===== src/rtl/mac_pkg.sv =====
// Shared types and constants for the byte-serial MAC arbiter and its lane engine.
// Holds the FSM encoding, lane width and the default parameter widths.
package mac_pkg;

    localparam int LANE_W             = 8;
    localparam int DEF_NREQ           = 4;
    localparam int DEF_ATTR_WIDTH     = 24;
    localparam int DEF_RAM1_DATA_WIDTH = 24;
    localparam int DEF_ACC_WIDTH      = 20;

    typedef enum logic [1:0] {
        IDLE = 2'd0,
        MAC  = 2'd1,
        DONE = 2'd2
    } state_t;

    function automatic int nlane(input int width);
        return width / LANE_W;
    endfunction

endpackage


===== src/rtl/mac_lane_engine.sv =====
// Byte-serial 8x8 multiply-accumulate: one lane product added per enabled cycle.
// Accumulator updates on the edge after en; clr has priority over en; no backpressure.
module mac_lane_engine
    import mac_pkg::*;
#(
    parameter int ATTR_WIDTH = DEF_ATTR_WIDTH,
    parameter int ACC_WIDTH  = DEF_ACC_WIDTH,
    parameter int LANE_IDX_W = 2
) (
    input  logic                  clk,
    input  logic                  rst_n,
    input  logic                  clr,
    input  logic                  en,
    input  logic [LANE_IDX_W-1:0] lane,
    input  logic [ATTR_WIDTH-1:0] attr,
    input  logic [ATTR_WIDTH-1:0] coeff,
    output logic [ACC_WIDTH-1:0]  acc
);

    localparam int PROD_W = 2 * LANE_W;
    localparam int SUM_W  = (ACC_WIDTH > PROD_W) ? ACC_WIDTH : PROD_W;

    logic [LANE_W-1:0]    w_attr_byte;
    logic [LANE_W-1:0]    w_coeff_byte;
    logic [PROD_W-1:0]    w_prod;
    logic [SUM_W-1:0]     w_sum;
    logic [ACC_WIDTH-1:0] r_acc;

    assign w_attr_byte  = attr[lane*LANE_W +: LANE_W];
    assign w_coeff_byte = coeff[lane*LANE_W +: LANE_W];
    assign w_prod       = PROD_W'(w_attr_byte) * PROD_W'(w_coeff_byte);

    // Sum is formed wide enough for one product; upper bits drop only for narrow ACC_WIDTH.
    assign w_sum = SUM_W'(r_acc) + SUM_W'(w_prod);

    always_ff @(posedge clk) begin
        if (!rst_n) begin
            r_acc <= '0;
        end else if (clr) begin
            r_acc <= '0;
        end else if (en) begin
            r_acc <= w_sum[ACC_WIDTH-1:0];
        end
    end

    assign acc = r_acc;

endmodule


===== src/rtl/mac_arbiter.sv =====
// Round-robin share of one byte-serial MAC among NREQ requesters; result NLANE+1 cycles after grant.
// Holds DONE until rsp_ready, and no requester is granted while a result is pending.
module mac_arbiter
    import mac_pkg::*;
#(
    parameter int NREQ            = DEF_NREQ,
    parameter int ATTR_WIDTH      = DEF_ATTR_WIDTH,
    parameter int RAM1_DATA_WIDTH = DEF_RAM1_DATA_WIDTH,
    parameter int ACC_WIDTH       = DEF_ACC_WIDTH
) (
    input  logic                              clk,
    input  logic                              rst_n,
    input  logic [NREQ-1:0]                   req_valid,
    output logic [NREQ-1:0]                   req_ready,
    input  logic [NREQ*ATTR_WIDTH-1:0]        req_attr,
    input  logic [NREQ*RAM1_DATA_WIDTH-1:0]   req_coeff,
    output logic                              rsp_valid,
    input  logic                              rsp_ready,
    output logic [ACC_WIDTH-1:0]              rsp_data,
    output logic [$clog2(NREQ)-1:0]           rsp_id,
    output logic                              busy
);

    localparam int NLANE = nlane(ATTR_WIDTH);
    localparam int LIW   = (NLANE > 1) ? $clog2(NLANE) : 1;
    localparam int IDW   = $clog2(NREQ);

    state_t                     r_state;
    state_t                     w_state_nxt;
    logic [IDW-1:0]             r_rr_ptr;
    logic [IDW-1:0]             r_rsp_id;
    logic [LIW-1:0]             r_lane;
    logic [ATTR_WIDTH-1:0]      r_attr;
    logic [RAM1_DATA_WIDTH-1:0] r_coeff;
    logic                       w_any;
    logic [IDW-1:0]             w_gnt_idx;
    logic                       w_grant;
    logic [IDW-1:0]             w_rr_nxt;
    logic [ACC_WIDTH-1:0]       w_acc;

    // First valid requester at or above rr_ptr, wrapping at NREQ.
    always_comb begin
        int             v_idx;
        logic [IDW-1:0] v_sel;
        w_any     = 1'b0;
        w_gnt_idx = '0;
        v_idx     = 0;
        v_sel     = '0;
        for (int k = 0; k < NREQ; k++) begin
            v_idx = int'(r_rr_ptr) + k;
            if (v_idx >= NREQ) begin
                v_idx = v_idx - NREQ;
            end
            v_sel = IDW'(v_idx);
            if (!w_any && req_valid[v_sel]) begin
                w_any     = 1'b1;
                w_gnt_idx = v_sel;
            end
        end
    end

    assign w_grant  = (r_state == IDLE) && rst_n && w_any;
    assign w_rr_nxt = (w_gnt_idx == IDW'(NREQ - 1)) ? '0 : w_gnt_idx + IDW'(1);

    always_comb begin
        req_ready = '0;
        if (w_grant) begin
            req_ready[w_gnt_idx] = 1'b1;
        end
    end

    always_comb begin
        w_state_nxt = r_state;
        case (r_state)
            IDLE:    if (w_grant) w_state_nxt = MAC;
            MAC:     if (r_lane == '0) w_state_nxt = DONE;
            DONE:    if (rsp_ready) w_state_nxt = IDLE;
            default: w_state_nxt = IDLE;
        endcase
    end

    always_ff @(posedge clk) begin
        if (!rst_n) begin
            r_state  <= IDLE;
            r_rr_ptr <= '0;
            r_rsp_id <= '0;
            r_lane   <= '0;
            r_attr   <= '0;
            r_coeff  <= '0;
        end else begin
            r_state <= w_state_nxt;
            if (w_grant) begin
                r_attr   <= req_attr[w_gnt_idx*ATTR_WIDTH +: ATTR_WIDTH];
                r_coeff  <= req_coeff[w_gnt_idx*RAM1_DATA_WIDTH +: RAM1_DATA_WIDTH];
                r_rsp_id <= w_gnt_idx;
                r_rr_ptr <= w_rr_nxt;
                r_lane   <= LIW'(NLANE - 1);
            end else if (r_state == MAC) begin
                r_lane <= r_lane - LIW'(1);
            end
        end
    end

    mac_lane_engine #(
        .ATTR_WIDTH (ATTR_WIDTH),
        .ACC_WIDTH  (ACC_WIDTH),
        .LANE_IDX_W (LIW)
    ) u_engine (
        .clk   (clk),
        .rst_n (rst_n),
        .clr   (w_grant),
        .en    (r_state == MAC),
        .lane  (r_lane),
        .attr  (r_attr),
        .coeff (r_coeff),
        .acc   (w_acc)
    );

    // The accumulator is frozen outside MAC, so it doubles as the response register.
    assign rsp_data  = w_acc;
    assign rsp_id    = r_rsp_id;
    assign rsp_valid = (r_state == DONE);
    assign busy      = (r_state != IDLE);

endmodule


===== config.mk =====
export PLATFORM = asap7
export DESIGN_NAME = mac_arbiter
export DESIGN_NICKNAME = d
export VERILOG_FILES = /design/src/rtl/mac_pkg.sv /design/src/rtl/mac_lane_engine.sv /design/src/rtl/mac_arbiter.sv
export SDC_FILE = /design/constraint.sdc
export NUM_CORES = 1
export LEC_CHECK = 0
export BUFFER_PORTS_ARGS = -buffer_cell BUFx2_ASAP7_75t_R
export CORE_UTILIZATION = 35
export CORNER = WC
export DETAILED_ROUTE_END_ITERATION = 10
export SLEW_MARGIN = 20
export SYNTH_ARGS = -nofsm -noshare
export SYNTH_HDL_FRONTEND = slang
export SYNTH_SLANG_ARGS = --single-unit

===== constraint.sdc =====
# times in ps, capacitances in fF
create_clock -name clk -period 1340 [get_ports clk]
set_clock_uncertainty 10 [all_clocks]
set_input_delay 201 -clock clk [delete_from_list [all_inputs] [get_ports clk]]
set_output_delay 201 -clock clk [all_outputs]
set_load 5 [all_outputs]

### Word level (Yosys, flattened, before mapping)

Index checks and enable logic that the tools add are counted.

* register bits: 76
* bits of input ports: 199
* output and inout port bits: 28
* logic and storage cells: 86

* add/subtract/negate cells: 10
* $mul: 2
* magnitude comparators: 10
* equal/unequal tests: 6
* shifts and indexed selects: 4
* multiplexer cells: 30
* bitwise operators: 1
* reduce and logical (&&, ||, !) cells: 15

Operator list (count)
* $shiftx 96x8->24: 2
* $shiftx 24x6->8: 2
* $mux 2: 14
* $add 20x16->20: 1
* $mul 8x8->16: 1
* $lt 2x3->1 const B: 5
* $sub 2x1->2 const B: 5
* $ge 3x3->1 const B: 3
* $mux 1: 9
* $bmux 1 s2: 4
* $add 2x2->3 const B: 2
* $logic_and 1x1->1: 6
* $pmux 2 s3: 1
* $eq 2x2->1 const B: 2
* $logic_not 2->1: 2
* $mul 2x2->4 const B: 1
* $mux 4: 1
* $ne 2x1->1 const B: 2
* $reduce_bool 2->1: 2
* $add 2x1->3 const B: 1
* $ge 2x3->1 const B: 1
* $logic_not 1->1: 3
* $reduce_and 3->1: 1
* $add 2x1->2 const B: 1
* 6 further kinds: 6

### Depth between registers and ports, before layout

* word-level depth: 19
* mapped depth: 27
* gate-level depth less buffers: 24

### Hierarchy

Synthesis repeated with hierarchy kept, for this count alone.

* cell total of the unflattened synthesis: 1147
* area total of the unflattened synthesis: 133.932 µm²

By module, submodules not included
* mac_arbiter: times used 1, cells each 615, area an instance 71.879 µm², seq. area each 16.330 µm²
* mac_lane_engine: times used 1, cells each 532, area an instance 62.052 µm², seq. area each 5.832 µm²

### Worst setup path before layout

OpenSTA, ideal clock, no wires.

* kind: register to register
* start point: register r_lane[0]
* end point: register u_engine.r_acc[17] (netlist: u_engine.acc[17])
* library setup time: 8.6 ps
* data arrival time: 1260.0 ps
* required time: 1321.4 ps
* slack: 61.3 ps
* cell stages (with the launch flop): 25
* path buffers: 3
* period minus slack after synthesis: 1278.7 ps
* path through: DFFHQNx1 BUFx2 BUFx2 NAND2x1 OA211x2 AO21x1 BUFx2 NAND2x1 FAx1 FAx1 INVx1 FAx1 INVx1 FAx1 INVx1 FAx1 MAJx2 OA21x2 AOI211x1 OR2x2 AND5x1 OR4x1 OA31x2 XNOR2x2 AND2x2

* word-level cells in the longest chain between the ends: 3
* elaborated cells between the ends (all ways): 4
* classes of those cells: 1 x add/sub; 1 x mul; 2 x shift

Ends and longest elaborated chain
* from (decl): RTL line mac_arbiter.sv:32 `logic [LIW-1:0] r_lane;`
* from (signal assigned): RTL line mac_arbiter.sv:97 `r_lane <= LIW'(NLANE - 1);`
* from (signal assigned): RTL line mac_arbiter.sv:99 `r_lane <= r_lane - LIW'(1);`
* $shiftx 24x6->8, on equally long branches: RTL line mac_lane_engine.sv:29, mac_lane_engine.sv:30
* $mul 8x8->16 *: RTL line mac_lane_engine.sv:31 `assign w_prod = PROD_W'(w_attr_byte) * PROD_W'(w_coeff_byte);`
* $add 20x16->20 *: RTL line mac_lane_engine.sv:34 `assign w_sum = SUM_W'(r_acc) + SUM_W'(w_prod);`
* to (signal assigned): RTL line mac_lane_engine.sv:42 `r_acc <= w_sum[ACC_WIDTH-1:0];`
* to (decl): RTL line mac_lane_engine.sv:27 `logic [ACC_WIDTH-1:0] r_acc;`

Mark *: on every way between the ends. The rest lies on a longest branch, timed or not.
A chain may end at the register's enable or synchronous reset.

### Worst setup path after layout

* start point: register r_lane[1]
* end point: register u_engine.r_acc[17] (netlist: u_engine.acc[17])

The elaborated chain is that of the path after synthesis.

==> flow_metrics.py <==
metrics = {
    "run_status": {
        "outcome": "finished clean",
    },
    "worst_setup_path": {
        "endpoint_kind": "register",
        "worst-path-max-fanout": 12,
        "critical-path-top-cell-by-count": "FAx1",
        "buffers_plus_inverters_on_the_worst_setup_path": 6,
        "critical_path.top_delay_family": "simple AND/OR/NAND/NOR gates",
        "timing.critical_path.slowest_cell_delay_ps": 119,
        "slowest_stage_cell_on_the_critical_path": "DFFHQNx1",
        "timing.critical_path.required_ps": 1407,
        "setup.worst_path.start_class": "register",
        "arrival_ps": 1341,
        "setup.worst_path.class": "reg2reg",
    },
    "die": {
        "die-width_um": 20.13,
        "fp.dieH_um": 20.13,
        "placementRows": 66,
        "design.core.area_um2": 322.4,
        "floorplan.initialDensity": 0.3567,
        "floorplan.die_area_um2": 405.0,
        "io_pins": 227,
    },
    "clock_network": {
        "cts_sinks": 76,
        "numCtsBuffers": 9,
        "clk_path_buf_depth": 2,
        "clockRootBuffer": "BUFx4",
        "clk_latency_ps": 96,
        "path_clk_slew_ps": 40,
        "cts_htree_levels": 3,
        "postCtsHoldBufs": 0,
        "tritoncts": "built",
    },
    "detailed_routing": {
        "postRouteAntennaNets": 0,
        "drt_pre_antenna_iters": 4,
        "viasPerCell": 6.904,
        "drt-initial-drc-count": 286,
        "avgRoutedWirePerCell_um": 2.151,
        "via_count": 9031,
        "finalWirelength_um": 2814,
        "drc_errors": 0,
    },
    "pwr": {
        "power_density_nw_per_um2": 2546,
        "clock_power_share": 0.119,
        "power.total_w": 0.0003386,
        "combinationalPowerShare": 0.665,
        "net-switching-power_w": 0.0001372,
        "internal_cell_power_w": 0.0001998,
        "sw_frac_of_total": 0.4051,
        "power.share.sequential": 0.215,
        "worst_ir_drop_vdd_mv": 0.9138,
        "power.static_leakage_nw": 1642,
    },
    "global_routing": {
        "global_route.overflow_total": 0,
        "grt_max_degree": 68,
        "grt_pass1_wl_um": 4471,
        "first_global_vias": 8675,
        "grt_util_all_layers": 0.08529,
    },
    "final_layout": {
        "layout.cells.most_common": "BUFx2",
        "final_cell_count_no_fill": 1308,
        "fillerInstances": 1695,
        "nets": 1418,
        "seq_area_um2": 22.18,
        "antenna_cells_inserted": 0,
        "layout-drive-gt1-share": 0.5332,
        "multiInputGateArea_um2": 81.14,
        "syn_to_final_growth_pct": 15.67,
        "mostFrequentLayoutCells": "BUFx2 (242), AND2x2 (189), INVx1 (122), AO21x1 (99), DFFHQNx1 (75)",
    },
    "job": {
        "number_of_max_cap_violations": 0,
    },
    "sta": {
        "period_needed_ps": 1273,
        "slew-limit-headroom": 0.2531,
        "timing.fmax_mhz": 785.4,
        "setup-tns-final_ps": 0,
        "timing.final.ws_setup_ps": 66.79,
        "setup_repair_after_global_routing_missed_its_margin": "no",
        "final_hold_violations": 0,
        "timing.final.max_slew_violations": 0,
        "tightest_slew_ps": 239.0,
        "setup_viol": 0,
        "timing.final.crit_share": 0.9502,
        "hold_slack_ps": 68.40,
    },
    "place": {
        "numPortBuffers": 226,
        "dpl_worst_slack_ps": 16.30,
        "gp_routability_congestion": 0.5698,
        "placed_cells_incl_taps": 1289,
        "dp.final_hpwl_um": 2342,
    },
    "synthesis": {
        "async_flop_share": 0,
        "mappedNetlistArea_um2": 115.0,
        "synthesis.nets": 1242,
        "yosysUniqueCellTypes": 46,
        "ys_seq_area_frac": 0.1927,
        "synthesis.yosys.warnings": 1,
        "dominantRegCellSynth": "DFFHQNx1",
        "ys_ff_latch": 76,
        "synthCells": 995,
        "synth_area_per_cell_um2": 0.1156,
    },
    "worst_hold_path": {
        "hold_class": "reg2reg",
    },
}
layout make-up:
class / instances / area share
clock inverters: 3 / 0.002302
clock buffers: 13 / 0.01282
repair buffers: 248 / 0.1381
flip-flops and latches: 76 / 0.1667
well taps: 132 / 0.02894
inverters: 124 / 0.04111
multi-input cells: 712 / 0.6100
through the flow:
| stage | utilization | area (µm²) |
|---|---|---|
| floorplan | - | 115.0 |
| global placement | 0.4043 | 130.3 |
| detailed placement | 0.4053 | 130.7 |
| CTS | 0.4116 | 132.7 |
| global route | 0.4126 | 133.0 |
| finish | 0.4126 | 133.0 |
worst paths after layout:
check	startpoint	end	slack, ps	depth (start not counted)
hold / removal	rsp_id[1]	rsp_id[1]	68	1
hold reg to reg	rsp_id[1]	rsp_id[1]	68	1
setup / recovery	r_lane[1]	u_engine.acc[17]	67	25
setup reg to reg	r_lane[1]	u_engine.acc[17]	67	25
cells in the mapped netlist, types with 2 or more instances:
cell type	count	area [µm²]
XOR2x2	11	1.764
AND4x1	4	0.4082
OA222x2	27	4.724
AOI211x1	2	0.3499
AND2x2	189	16.53
AO21x1	102	8.923
DFFHQNx1	76	22.16
NAND3x1	2	0.3208
BUFx3	6	0.5249
OA211x2	27	3.149
OA22x2	2	0.2916
FAx1	48	9.798
NAND2x1	59	5.161
XNOR2x2	38	6.094
NOR2x1	27	2.362
AO22x1	13	1.706
AO32x1	4	0.4666
AOI21x1	8	0.9331
OR2x2	8	0.6998
AO211x2	6	1.400
OA21x2	27	2.756
AND3x1	19	1.662
INVx1	122	5.336
MAJx2	13	1.706
XNOR2x1	2	0.3499
OR4x1	9	0.9185
OR5x1	3	0.3499
BUFx6f	2	0.2916
AO221x1	24	3.499
AO22x2	2	0.2916
OAI21x1	7	0.8165
BUFx2	75	5.468
OR3x1	18	1.575
state kept, by name (all words and copies together) (netlist names):
name and count:
r_lane 2, r_rr_ptr 2, r_coeff 24, rsp_id 2
r_state 2, r_attr 24, u_engine.acc 20
power groups by stage:
stage	Combinational, W	Clock [W]	Sequential (W)
after floorplan	0.000200	0	0.0000732
after CTS	0.000225	0.0000410	0.0000733
after global routing	0.000238	0.0000428	0.0000734
after global placement	0.000223	0	0.0000755
after detailed placement	0.000225	0	0.0000756
final	0.000225	0.0000404	0.0000729
what timing repair did:
item                                    in CTS  in global routing
setup buffers                                0                  3
resized for setup                            0                  3
endpoints found under the setup margin       0                  4
layer usage:
| layer | up-vias | track usage | routed length (µm) |
|---|---|---|---|
| M5 | 0 | 0.02150 | 104 |
| M7 | - | 0 | 0 |
| M3 | 511 | 0.1619 | 1297 |
| M4 | 100 | 0.04314 | 311 |
| M1 | 3586 | - | - |
| M6 | 0 | 0 | 0 |
| M2 | 4834 | 0.1907 | 1101 |
logic make-up after synthesis:
kind of cell,synth area share
buffers and inverters,0.1022
AOI/OAI and AO/OA,0.2664
and+or+nand+nor,0.2673
xor gates and xnor gates,0.07138
DFF,0.1927
adders and majority gates,0.1000
(Power assumes the default switching activity.)
